===== src/rtl/hamming_pkg.sv =====
// Shared types and constants for the serial Hamming similarity/distance unit.
package hamming_pkg;

    typedef enum logic [1:0] {
        IDLE,
        BUSY,
        DONE
    } state_t;

    localparam logic MOD_BENZERLIK = 1'b0;
    localparam logic MOD_MESAFE    = 1'b1;

endpackage


===== src/rtl/hamming_parca.sv =====
// Combinational popcount of one C-bit chunk.
module hamming_parca #(
    parameter int C  = 4,
    parameter int PW = $clog2(C + 1)
) (
    input  logic [C-1:0]  chunk,
    output logic [PW-1:0] cnt
);

    always_comb begin
        cnt = '0;
        for (int unsigned i = 0; i < C; i++) begin
            cnt = cnt + PW'(chunk[i]);
        end
    end

endmodule


===== src/rtl/hamming_benzer_seri.sv =====
// Serial Hamming similarity/distance unit, C bits per cycle, LSB chunk first.
// Optional threshold compare (esik/esik_gecti) enabled by HAMMING_ESIK_EN.
module hamming_benzer_seri
    import hamming_pkg::*;
#(
    parameter int W = 16,
    parameter int C = 4
) (
    input  logic                      clk,
    input  logic                      rst_n,
    input  logic                      in_valid,
    output logic                      in_ready,
    input  logic [W-1:0]              A,
    input  logic [W-1:0]              B,
    input  logic                      mode,
`ifdef HAMMING_ESIK_EN
    input  logic [$clog2(W+1)-1:0]    esik,
    output logic                      esik_gecti,
`endif
    output logic                      out_valid,
    input  logic                      out_ready,
    output logic [$clog2(W+1)-1:0]    HB
);

    localparam int N  = W / C;
    localparam int CW = $clog2(W + 1);
    localparam int PW = $clog2(C + 1);
    localparam int KW = (N > 1) ? $clog2(N) : 1;

    if ((C < 1) || (C > W) || ((W % C) != 0)) begin : g_param_chk
        $error("hamming_benzer_seri: W must be a multiple of C and 1 <= C <= W");
    end

    state_t          state_q, state_d;
    logic [W-1:0]    vec_q;
    logic [CW-1:0]   acc_q;
    logic [KW-1:0]   k_q;
    logic [CW-1:0]   hb_q;
    logic [C-1:0]    chunk;
    logic [PW-1:0]   cnt;
    logic [CW-1:0]   sum;
    logic            last;

    // XOR/XNOR is folded in at accept, so only the bit vector to count is kept.
    assign chunk = vec_q[k_q * C +: C];
    assign sum   = acc_q + CW'(cnt);
    assign last  = (k_q == KW'(N - 1));

    hamming_parca #(.C(C), .PW(PW)) u_parca (
        .chunk (chunk),
        .cnt   (cnt)
    );

    always_comb begin
        state_d = state_q;
        case (state_q)
            IDLE:    if (in_valid) state_d = BUSY;
            BUSY:    if (last) state_d = DONE;
            DONE:    if (out_ready) state_d = IDLE;
            default: state_d = IDLE;
        endcase
    end

`ifdef HAMMING_ESIK_EN
    logic [CW-1:0] esik_q;
    logic          gecti_q;

    always_ff @(posedge clk) begin
        if (!rst_n) begin
            esik_q  <= '0;
            gecti_q <= 1'b0;
        end else if (state_q == IDLE && in_valid) begin
            esik_q <= esik;
        end else if (state_q == BUSY && last) begin
            gecti_q <= (sum >= esik_q);
        end
    end

    assign esik_gecti = gecti_q;
`endif

    always_ff @(posedge clk) begin
        if (!rst_n) begin
            state_q <= IDLE;
            vec_q   <= '0;
            acc_q   <= '0;
            k_q     <= '0;
            hb_q    <= '0;
        end else begin
            state_q <= state_d;
            case (state_q)
                IDLE: begin
                    if (in_valid) begin
                        vec_q <= (mode == MOD_MESAFE) ? (A ^ B) : ~(A ^ B);
                        acc_q <= '0;
                        k_q   <= '0;
                    end
                end
                BUSY: begin
                    if (last) begin
                        hb_q <= sum;
                    end else begin
                        acc_q <= sum;
                        k_q   <= k_q + 1'b1;
                    end
                end
                default: ;
            endcase
        end
    end

    assign in_ready  = rst_n && (state_q == IDLE);
    assign out_valid = (state_q == DONE);
    assign HB        = hb_q;

endmodule


===== config.mk =====
export PLATFORM = asap7
export DESIGN_NAME = hamming_benzer_seri
export DESIGN_NICKNAME = d
export VERILOG_FILES = /design/src/rtl/hamming_pkg.sv /design/src/rtl/hamming_parca.sv /design/src/rtl/hamming_benzer_seri.sv
export SDC_FILE = /design/constraint.sdc
export NUM_CORES = 1
export LEC_CHECK = 0
export ABC_AREA = 1
export BUFFER_PORTS_ARGS = -buffer_cell BUFx2_ASAP7_75t_R
export CORE_ASPECT_RATIO = 1.4
export CORE_MARGIN = 1
export CORE_UTILIZATION = 50
export CORNER = BC
export CTS_BUF_LIST = BUFx4_ASAP7_75t_R
export DETAILED_ROUTE_END_ITERATION = 12
export GPL_TIMING_DRIVEN = 0
export PLACE_DENSITY = 0.76
export REMOVE_ABC_BUFFERS = 1
export SETUP_SLACK_MARGIN = 15.0
export SLEW_MARGIN = 20
export SYNTH_ARGS = -nofsm -noshare
export SYNTH_HDL_FRONTEND = slang
export SYNTH_SLANG_ARGS = --single-unit

===== constraint.sdc =====
# times in ps, capacitances in fF
create_clock -name clk -period 670 [get_ports clk]
set_clock_uncertainty 15 [all_clocks]
set_input_delay 67 -clock clk [delete_from_list [all_inputs] [get_ports clk]]
set_output_delay 67 -clock clk [all_outputs]
set_load 5 [all_outputs]

# Yosys cells after proc, flatten, opt, wreduce, memory -nomap -nowiden
# Index checks and enable logic that the tools add are counted.
# classes
add_sub_neg	5
eq_ne	7
n_shift	1
muxes	11
n_bitwise	2
n_reduce_logical	7
# op_table
op	n
16-bit two-way mux	1
16-bit NOT	1
16-bit by 5-bit indexed part select with 4-bit output	1
16-bit XOR	1
2-bit two-way mux	5
5-bit two-way mux	2
5-bit case mux with 2 select lines	1
3-bit by 1-bit adder with 3-bit output	2
2-bit != test, second input constant	3
2-bit case mux with 3 select lines	1
3-bit AND reduction	2
5-bit by 3-bit adder with 5-bit output	1
2-bit equality test, second input constant	2
2-bit case mux with 2 select lines	1
2-bit AND reduction	2
1-bit by 1-bit adder with 2-bit output	1
2-bit by 1-bit adder with 2-bit output, second input constant	1
2-bit by 1-bit equality test with 1-bit output, second input constant	1
2-bit zero test	1
2-bit by 1-bit != test with 1-bit output, second input constant	1
2-bit nonzero test	1
1-bit logical AND	1
# word_totals
ff_bits	30
in_bits	37
out_inout_bits	7
word_cells	38

# Longest topological paths before layout
# Gate-level depths: netlist (run 1).
# logic_depth
ltp_word	7
mapped_depth	16
depth_no_buf	14

# Cells and area by module
# Synthesis (run 1) repeated with hierarchy kept, for this count alone.
# unflattened
hier_cells	211
hier_area_um2	29.073
# modules_own_cells
mod	instances	cells_each	area_per_inst_um2	seq_area_each_um2
hamming_benzer_seri	1	201	27.964	8.748
hamming_parca	1	10	1.108	0.000

# Least setup slack after synthesis (run 1)
# No wires, ideal clock.
# synth_path
kind	register to register
startpoint	reg k_q[1]
endpoint	reg acc_q[2]
setup_time_ps	10.1
t_arrival_ps	322.3
required_time_ps	644.9
slack_ps	322.6
stages_incl_launch_ff	12
n_path_buf	0
synth_period_minus_slack_ps	347.4
path_cell_list	DFFHQNx1 INVx2 OAI21x1 NOR2x1 NOR2x1 XOR2x2 FAx1 NOR2x1 FAx1 FAx1 AO21x1 OA211x2
# synth_via
elab_chain_cells	7
word_cells_on_any_way	10
cone_classes	4 x add/sub; 2 x eq/ne; 1 x shift; 2 x mux; 1 x reduce/logical
# synth_lines
element	line_no	source
from (decl)	hamming_benzer_seri.sv:37	logic [KW-1:0] k_q;
from (signal assigned)	hamming_benzer_seri.sv:104	k_q <= k_q + 1'b1;
16-bit by 5-bit indexed part select with 4-bit output (*)	hamming_benzer_seri.sv:45	assign chunk = vec_q[k_q * C +: C];
1-bit by 1-bit adder with 2-bit output	hamming_parca.sv:13	cnt = cnt + PW'(chunk[i]);
3-bit by 1-bit adder with 3-bit output	hamming_parca.sv:13	
3-bit by 1-bit adder with 3-bit output (*)	hamming_parca.sv:13	
5-bit by 3-bit adder with 5-bit output (*)	hamming_benzer_seri.sv:46	assign sum = acc_q + CW'(cnt);
net sum[2]	hamming_benzer_seri.sv:41	logic [CW-1:0] sum;
5-bit two-way mux (*)	hamming_benzer_seri.sv:100	if (last) begin
5-bit case mux with 2 select lines (*)	hamming_benzer_seri.sv:91	case (state_q)
to (signal assigned)	hamming_benzer_seri.sv:103	acc_q <= sum;
to (decl)	hamming_benzer_seri.sv:36	logic [CW-1:0] acc_q;
# Mark *: on every way through the listed nets, which the timed path passes. The rest lies on a longest branch. The select of a mux whose other input is x is not followed.
# A chain may end at the register's enable or synchronous reset.

# Worst setup path in the final report (run 1)
# layout_path
startpoint	reg k_q[0]
endpoint	reg acc_q[2]
# The elaborated chain is that of the path after synthesis.

==> results of run 1 <==
[layout make-up]
type,instances,area (um2),share of cell area (%)
multi-input cells,153,17.8,52.5
clock buffers,6,0.612,1.80
clock inverters,2,0.117,0.343
flip-flops and latches,30,8.75,25.7
inverters,36,1.60,4.72
well taps,66,1.92,5.66
repair buffers,43,3.13,9.22
[worst paths after layout]
kind	end
worst min register to register	vec_q[10]$_SDFFE_PN0P_
worst max register to register	acc_q[2]$_SDFFE_PN0P_
worst min-delay path	vec_q[10]$_SDFFE_PN0P_
worst max-delay path	acc_q[2]$_SDFFE_PN0P_
[state kept, by name, summed over array words and instances, names as in the netlist]
register	flops
acc_q	5
HB	5
state_q	2
vec_q	16
k_q	2
[layer usage]
layer,vias to the layer above,wire length (um),GRT usage [%],part of all wire [%]
M2,937,141,10.6,34
M1,793,-,-,-
M7,-,0,0,0
M5,0,22,2.46,5.4
M4,27,39,3.80,9.5
M3,60,206,12.6,50
M6,0,0,0,0
[Yosys cell counts]
master    count  area, um2
AND2x2        9      0.787
AND3x1        3      0.262
AO21x1       12       1.05
AO22x1        1      0.131
AO32x1        1      0.117
AOI21x1      16       1.87
BUFx12f       1      0.262
BUFx2         8      0.583
BUFx6f        1      0.146
DFFHQNx1     30       8.75
FAx1          3      0.612
INVx1        34       1.49
INVx2         2      0.117
NAND2x1       7      0.612
NAND2x2       1      0.146
NOR2x1       24       2.10
NOR2x2        1      0.146
NOR3x1        1      0.160
OA211x2       3      0.350
OA21x2       26       2.65
OAI21x1       8      0.933
OAI22x1       1      0.146
XNOR2x2      11       1.76
XOR2x2       25       4.01
[cell families (layout without fill, tap and decap cells)]
| group | count (synthesis) | count (layout) |
|---|---|---|
| AOI/OAI and AO/OA | 68 | 68 |
| and+or+nand+nor | 46 | 46 |
| buffers and inverters | 46 | 87 |
| xor gates and xnor gates | 36 | 36 |
| DFF | 30 | 30 |
| adders and majority gates | 3 | 3 |
[critical path: cells and delay by family, from the launching register on]
family,cells,cell delay [ps]
and+or+nand+nor,4,75
xor gates and xnor gates,1,30
DFF,1,94
adders and majority gates,3,129
AOI/OAI and AO/OA,2,46
[through the flow]
stage	cells	setup slack, ps	hold slack [ps]
5_1_grt	336	260	32.1
3_3_place_gp	328	272	29.8
4_1_cts	336	272	30.4
6_report	336	273	30.3
3_5_place_dp	328	268	29.8
2_1_floorplan	219	291	28.7
[where the power goes]
group          internal (uW)  leakage (uW)  switching, uW  total [uW]
Clock                   22.3      0.000522           23.8        46.1
Combinational           33.8        0.0166           27.2        61.0
Sequential              74.3       0.00486           4.66        79.0
==> impl_metrics.tcl, run 1 <==
set metrics [dict create \
    routed_via_density 5.41 \
    synth-xor-area-share_pct 19.8 \
    wirelength_um 410 \
    cpMaxStageDelayCell "DFFHQNx1" \
    io_pins 44 \
    drt_pass1_iterations 2 \
    layout_commonest_cell "BUFx2" \
    max_stage_delay_ps 94 \
    die_h_um 11.0 \
    yosysSeqAreaShare_pct 30.0 \
    utilization_pct 59.4 \
    required_ps 693 \
    setup_viol_count_final 0 \
    std_cell_rows 33 \
    ant_nets 0 \
    start_util_pct 51.0 \
    drt_iter0_drc 12 \
    grt_first_pass_wirelength_um 717 \
    worst_pin_slew_ps 142 \
    path_cells "AND2x2 > NOR2x1 > NOR2x1 > XOR2x2 > FAx1 > NOR2x1 > FAx1 > FAx1 > AO21x1 > OA211x2" \
    clock-sinks 30 \
    r2r_setup_slack_ps 273 \
    tns_ps 0 \
    r2r_start "k_q[0]$_SDFFE_PN0P_" \
    finalPower_uw 186 \
    first_global_vias 1868 \
    worstPathArrival_ps 420 \
    cts_buffers 5 \
    finish.net_count 309 \
    hold_viol_final 0 \
    dpl_cell_area_um2 33.3 \
    synthDistinctLibCells 24 \
    synth_compound_gate_area_share_pct 24.8 \
    drc 0 \
    reg2regPathDepth 10 \
    die_area_um2 93.4 \
    drive_above_1_share_pct 47.8 \
    hold_buffers 0 \
    clk_latency_ps 40 \
    clk_pin_slew_ps 15 \
    status "complete, no violations" \
    max_cap_viol_count 0 \
    avgRoutedWirePerCell_um 1.22 \
    period_minus_slack_ps 397 \
    ir_worst_vdd_v 0.00105 \
    dieWidth_um 8.46 \
    globalRouteOverflowTotal 0 \
    track_usage_pct 6.01 \
    synth_comb_area_leader "compound AO/OA/AOI/OAI gates" \
    portBuffers 43 \
    syn_to_final_growth_pct 16.4 \
    place_congestion 0.497 \
    via_count 1817 \
    ys_ff_latch 30 \
    finalCritPeriodShare_pct 59.2 \
    yosysWarnings 1 \
    hold_path.class "register to register" \
    fill_cells 329 \
    syn_area_per_cell_um2 0.127 \
    clockRootBuffer "BUFx4" \
    synthCells 229 \
    grt_max_degree 22 \
    min-delay-start "vec_q[10]$_SDFFE_PN0P_" \
    clock_path_buffers 2 \
    fin_area_um2 34.0 \
    dp.final_hpwl_um 334 \
    crit_path_start_kind "register" \
    cts_setup_buffers 0 \
    p_per_area_nw_per_um2 5470 \
    critPathKind "register to register" \
    final_cell_mix "43 x BUFx2, 34 x INVx1, 30 x DFFHQNx1" \
    cp_max_fo 19 \
    cts_htree_levels 2 \
    synth-simple-area-share_pct 14.4 \
    fp.coreArea_um2 57.3 \
    cp-end-kind "register" \
    report.final.slew_viol_count 0 \
    startpoint "k_q[0]$_SDFFE_PN0P_" \
    synth_fa_ha_area_share_pct 2.10 \
    cts_resized 0 \
    slew_headroom_pct 55.7 \
    max_freq_mhz 2520 \
    rsz0062_at_grt "no" \
    synthesis.area_um2 29.2 \
    cts_tree "built" \
    hold_depth 2 \
    n_antenna_cell 0 \
    leakage_uw 0.0219 \
]
(Power assumes the default switching activity.)
==> run 2: changes to the inputs <==
--- a/config.mk
+++ b/config.mk
@@ -5,7 +5,7 @@
 export SDC_FILE = /design/constraint.sdc
 export NUM_CORES = 1
 export LEC_CHECK = 0
-export ABC_AREA = 1
+export ABC_AREA = 0
 export BUFFER_PORTS_ARGS = -buffer_cell BUFx2_ASAP7_75t_R
 export CORE_ASPECT_RATIO = 1.4
 export CORE_MARGIN = 1
==> constraint.sdc (replaced) <==
# times in ps, capacitances in fF
create_clock -name clk -period 400 [get_ports clk]
set_clock_uncertainty 15 [all_clocks]
set_input_delay 40 -clock clk [delete_from_list [all_inputs] [get_ports clk]]
set_output_delay 40 -clock clk [all_outputs]
set_load 5 [all_outputs]
==> impl_metrics.tcl, run 2 <==
set metrics [dict create \
    clk_latency_ps 40 \
    cts_tree "built" \
    grt_first_pass_wirelength_um 718 \
    final_cell_mix "44 x BUFx2, 28 x DFFHQNx1, 24 x NAND2x1" \
    drc 0 \
    syn_to_final_growth_pct 16.6 \
    drt_iter0_drc 19 \
    r2r_start "k_q[0]$_SDFFE_PN0P_" \
    first_global_vias 1863 \
    place_congestion 0.511 \
    cp-end-kind "register" \
    r2r_end "acc_q[2]$_SDFFE_PN0P_" \
    synth_common_cells "30 x DFFHQNx1, 24 x NAND2x1, 22 x OA211x2" \
    grt_max_degree 34 \
    cp_max_fo 8 \
    tns_ps 0 \
    yosysWarnings 1 \
    utilization_pct 60.2 \
    track_usage_pct 5.90 \
    crit_buf_inv 2 \
    std_cell_rows 33 \
    ir_worst_vdd_v 0.00249 \
    synth_flop_cell "DFFHQNx1" \
    fin_area_um2 34.8 \
    drive_above_1_share_pct 58.3 \
    clock-sinks 30 \
    wirelength_m2_um 141 \
    cpMaxStageDelayCell "DFFHQNx2" \
    report.final.slew_viol_count 0 \
    rsz0062_at_grt "no" \
    fill_cells 317 \
    required_ps 419 \
    hold_path.class "input pin to register" \
    globalRouteOverflowTotal 0 \
    synthCells 213 \
    synth_most_common_cell "DFFHQNx1" \
    setup_viol_count_final 0 \
    portBuffers 43 \
    cts_buffers 5 \
    n_antenna_cell 0 \
    clockRootBuffer "BUFx4" \
    die_area_um2 95.0 \
    regMostFlops "vec_q" \
    path_delay_family "adder cells" \
    dr_wl_m4_um 37 \
    path_cells "INVx1 > AO211x2 > AND2x2 > XNOR2x2 > FAx1 > BUFx3 > NOR2x1 > FAx1 > FAx1 > AND3x1 > OA21x2" \
    leakage_uw 0.0231 \
    clock_path_buffers 2 \
    reg2regPathDepth 11 \
    via_count 1831 \
    largest_reg_flops 16 \
    endpoint "acc_q[2]$_SDFFE_PN0P_" \
    io_pins 44 \
    avgRoutedWirePerCell_um 1.29 \
    cts_htree_levels 2 \
    wirelength_um 412 \
    fp.coreArea_um2 57.7 \
    synthDistinctLibCells 32 \
    synthesis.area_um2 29.8 \
    yosys.area.top_type "DFFHQNx1" \
    period_minus_slack_ps 365 \
    slew_headroom_pct 38.4 \
    cpMostUsedCell "FAx1" \
    ant_nets 0 \
    p_per_area_nw_per_um2 9090 \
    ys_ff_latch 30 \
    ys_async_sr_fraction_pct 0 \
    finalCritPeriodShare_pct 91.4 \
    m3_length_um 210 \
    synth_area_leaders "DFFHQNx1 29%, XNOR2x2 10%, XOR2x2 9.1%" \
    dieWidth_um 8.53 \
    place_inst 309 \
    cp.depth 11 \
    max_freq_mhz 2740 \
    max_stage_delay_ps 57 \
    stdcell_count 320 \
    start_util_pct 51.7 \
    worstPathArrival_ps 384 \
    critPathKind "register to register" \
    dpl_cell_area_um2 33.7 \
    finalPower_uw 316 \
    yosysSeqAreaShare_pct 29.3 \
    layout_commonest_cell "BUFx2" \
    die_h_um 11.1 \
    syn_area_per_cell_um2 0.140 \
    hold_viol_final 0 \
    routed_via_density 5.72 \
    dp.final_hpwl_um 327 \
    synth_top_area_share_pct 29.3 \
    worst_pin_slew_ps 197 \
    startpoint "k_q[0]$_SDFFE_PN0P_" \
    crit_path_start_kind "register" \
    drt_pass1_iterations 2 \
    max_cap_viol_count 0 \
    finish.net_count 293 \
    r2r_setup_slack_ps 35 \
    status "complete, no violations" \
    clk_pin_slew_ps 16 \
]
[run 2: cell types whose count changed in the layout (fill, tap and decap cells not counted), moves of 4 or more]
cell and change:
AND3x1 +7, XOR2x2 -8, OA21x2 -22, OA211x2 +19
NAND2x1 +17, OR3x1 +6, XNOR2x2 +8, AO21x1 -10
NOR2x1 -17, AO211x2 +8, OAI21x1 -7, AOI21x1 -12
INVx1 -19, AND2x2 +4
[run 2: cell type report]
type	instances	area, um2	share of cell area (%)
Multi-Input combinational cell	154	19.2	55.2
Timing Repair Buffer	46	3.38	9.73
Tap cell	66	1.92	5.53
Sequential cell	30	8.78	25.2
Clock inverter	3	0.248	0.713
Clock buffer	5	0.510	1.47
Inverter	16	0.729	2.10
[run 2: worst min-delay path, cell delays in order]
cell,delay (ps)
BUFx2,10
BUFx2,11
OR3x1,12
AOI21x1,7
[run 2: power by group]
| group | leakage, uW | switching [uW] | internal, uW |
|---|---|---|---|
| Sequential | 0.00496 | 7.66 | 124 |
| Clock | 0.000560 | 44.7 | 34.3 |
| Combinational | 0.0175 | 40.8 | 65.0 |
[run 2: how the worst min path moves through the flow]
stage / start / end / slack (ps) / depth (start not counted)
2_1_floorplan: rst_n / state_q[1]$_SDFFE_PN0P_ / 25 / 2
3_3_place_gp: acc_q[1]$_SDFFE_PN0P_ / acc_q[1]$_SDFFE_PN0P_ / 39 / 2
3_5_place_dp: acc_q[1]$_SDFFE_PN0P_ / acc_q[1]$_SDFFE_PN0P_ / 38 / 2
4_1_cts: out_ready / state_q[1]$_SDFFE_PN0P_ / 0.3 / 3
5_1_grt: out_ready / state_q[1]$_SDFFE_PN0P_ / 11 / 4
6_report: out_ready / state_q[1]$_SDFFE_PN0P_ / 12 / 4
[run 2: per-layer routing]
| metal | vias to the layer above | GRT usage (%) | share of wire (%) |
|---|---|---|---|
| M4 | 21 | 3.00 | 9.0 |
| M3 | 77 | 12.5 | 51 |
| M1 | 794 | - | - |
| M2 | 939 | 10.6 | 34 |
| M6 | 0 | 0 | 0 |
| M7 | - | 0 | 0 |
| M5 | 0 | 2.74 | 5.3 |
[run 2: repair_timing]
action	in CTS	in global routing
pin swaps	1	0
hold endpoints to repair	0	1
gates cloned	0	0
hold buffers	0	1
gates resized for setup	0	2
setup buffers	2	0
setup endpoints to repair	2	1
[run 2: cell families after synthesis]
family	Yosys count	synth area share, %
xor+xnor	36	19.4
simple gates	69	21.2
compound gates	46	21.7
buf+inv	29	6.30
flops	30	29.3
fa+ha+maj	3	2.05
[run 2: through the flow]
step                hold WS, ps  setup WS (ps)
floorplan                  24.7           25.3
global placement           38.7           3.52
detailed placement         38.3          0.402
CTS                       0.291           26.4
global route               11.5           17.6
finish                     12.2           34.5
==> run 3: changes to the inputs <==
==> constraint.sdc (replaced) <==
# times in ps, capacitances in fF
create_clock -name clk -period 400 [get_ports clk]
set_clock_uncertainty 15 [all_clocks]
set_input_delay 0 -clock clk [delete_from_list [all_inputs] [get_ports clk]]
set_output_delay 0 -clock clk [all_outputs]
set_load 5 [all_outputs]
==> impl_metrics.tcl, run 3 (synthesis gave the netlist of run 2 again) <==
set metrics [dict create \
    rsz0062_at_grt "no" \
    drt_iter0_drc 21 \
    dieWidth_um 8.53 \
    crit_buf_inv 2 \
    syn_to_final_growth_pct 26.1 \
    worstPathArrival_ps 385 \
    n_antenna_cell 0 \
    clk_pin_slew_ps 16 \
    start_util_pct 51.7 \
    tns_ps 0 \
    fp.coreArea_um2 57.7 \
    cpMostUsedCell "FAx1" \
    hold-path-endpoint "state_q[0]$_SDFFE_PN0P_" \
    routed_via_density 5.56 \
    dp.final_hpwl_um 327 \
    worst_pin_slew_ps 199 \
    place_ws_ps 0.402 \
    grt_max_degree 34 \
    avgRoutedWirePerCell_um 1.26 \
    finalCritPeriodShare_pct 91.5 \
    cts_buffers 5 \
    max_cap_viol_count 0 \
    cpMaxStageDelayCell "FAx1" \
    portBuffers 43 \
    ant_nets 0 \
    io_pins 44 \
    whs_ps 1.40 \
    cts_tree "built" \
    clockRootBuffer "BUFx4" \
    r2r_setup_slack_ps 34 \
    r2r_start "k_q[0]$_SDFFE_PN0P_" \
    clk_latency_ps 41 \
    critPathKind "register to register" \
    fill_cells 305 \
    regMostFlops "vec_q" \
    reg2regPathDepth 11 \
    layout_commonest_cell "BUFx2" \
    min-delay-start "in_valid" \
    status "complete, no violations" \
    via_count 1995 \
    hold_depth 5 \
    path_cells "INVx1 > AO211x2 > AND2x2 > XNOR2x2 > FAx1 > BUFx3 > NOR2x1 > FAx1 > FAx1 > AND3x1 > OA21x2" \
    first_global_vias 2037 \
    final_cell_mix "83 x BUFx2, 28 x DFFHQNx1, 24 x NAND2x1" \
    crit_path_start_kind "register" \
    r2r_end "acc_q[2]$_SDFFE_PN0P_" \
    die_h_um 11.1 \
    std_cell_rows 33 \
    slew_headroom_pct 37.8 \
    cts_htree_levels 2 \
    drc 0 \
    die_area_um2 95.0 \
    grt_first_pass_wirelength_um 794 \
    ir_worst_vdd_v 0.00250 \
    max_freq_mhz 2730 \
    track_usage_pct 6.53 \
    multi_input_area_um2 19.2 \
    path_delay_family "adder cells" \
    leakage_uw 0.0248 \
    max_stage_delay_ps 58 \
    finish.net_count 332 \
    drive_above_1_share_pct 63.8 \
    cp-end-kind "register" \
    setup_viol_count_final 0 \
    drt_pass1_iterations 2 \
    report.final.slew_viol_count 0 \
    largest_reg_flops 16 \
    ff_latch_area_um2 8.78 \
    period_minus_slack_ps 366 \
    hold_path.class "input pin to register" \
    p_per_area_nw_per_um2 8730 \
    place_congestion 0.511 \
    setup_ws_ps 33.9 \
    required_ps 419 \
    clock-sinks 30 \
    clock_path_buffers 2 \
    globalRouteOverflowTotal 0 \
    cp_max_fo 8 \
    hold_viol_final 0 \
    wirelength_um 453 \
]
==> run 3: cell count changes in the layout (fill, tap and decap cells not counted) <==
cell   change
BUFx2     +39
==> run 3: layout make-up <==
class | instances | area share [%]
multi-input combinational | 154 | 51.0
sequential | 30 | 23.3
timing repair buffer | 85 | 16.6
tap | 66 | 5.12
inverter | 16 | 1.94
clock buffer | 5 | 1.36
clock inverter | 3 | 0.659
==> run 3: metrics by stage <==
step / util [%] / instance area (um2) / cells / power, uW
2_1_floorplan: - / 28.7 / 200 / 217
3_3_place_gp: 58.4 / 33.7 / 309 / 234
6_report: 65.2 / 37.6 / 359 / 328
3_5_place_dp: 58.4 / 33.7 / 309 / 235
4_1_cts: 65.1 / 37.6 / 359 / 329
5_1_grt: 65.2 / 37.6 / 359 / 338
==> run 3: power by group <==
group / switching (uW) / total (uW) / internal, uW
clock network: 45.5 / 79.8 / 34.3
registers: 7.65 / 131 / 124
logic: 43.7 / 117 / 73.6
total: 96.9 / 328 / 232
==> run 3: worst reg2reg max path, stage by stage, from the launching register on <==
cell and delay (ps):
DFFHQNx2 57, INVx1 28, AO211x2 27, AND2x2 17, XNOR2x2 26, FAx1 27, BUFx3 17, NOR2x1 9
FAx1 39, FAx1 58, AND3x1 24, OA21x2 15
==> run 3: worst max-delay path by stage <==
| stage | startpoint | end | slack (ps) | cells past startpoint |
|---|---|---|---|---|
| finish | k_q[0]$_SDFFE_PN0P_ | acc_q[2]$_SDFFE_PN0P_ | 34 | 11 |
| global route | k_q[0]$_SDFFE_PN0P_ | acc_q[2]$_SDFFE_PN0P_ | 18 | 11 |
| CTS | k_q[0]$_SDFFE_PN0P_ | acc_q[2]$_SDFFE_PN0P_ | 27 | 11 |
| detailed placement | k_q[0]$_SDFFE_PN0P_ | acc_q[2]$_SDFFE_PN0P_ | 0.4 | 10 |
| global placement | k_q[0]$_SDFFE_PN0P_ | acc_q[2]$_SDFFE_PN0P_ | 4 | 10 |
| floorplan | k_q[0]$_SDFFE_PN0P_ | acc_q[2]$_SDFFE_PN0P_ | 25 | 10 |
==> run 3: metal layers <==
| layer | track usage, % | vias up | wire length [um] |
|---|---|---|---|
| M5 | 2.47 | 0 | 18 |
| M1 | - | 872 | - |
| M2 | 11.5 | 1019 | 154 |
| M4 | 2.96 | 21 | 38 |
| M7 | 0 | - | 0 |
| M3 | 14.6 | 83 | 242 |
| M6 | 0 | 0 | 0 |
==> run 3: timing repair <==
item,in CTS,in global routing
setup buffers,2,0
pin swaps,1,0
endpoints found under the hold margin,26,0
setup endpoints to repair,2,1
gates resized for setup,0,2
hold buffers,40,0
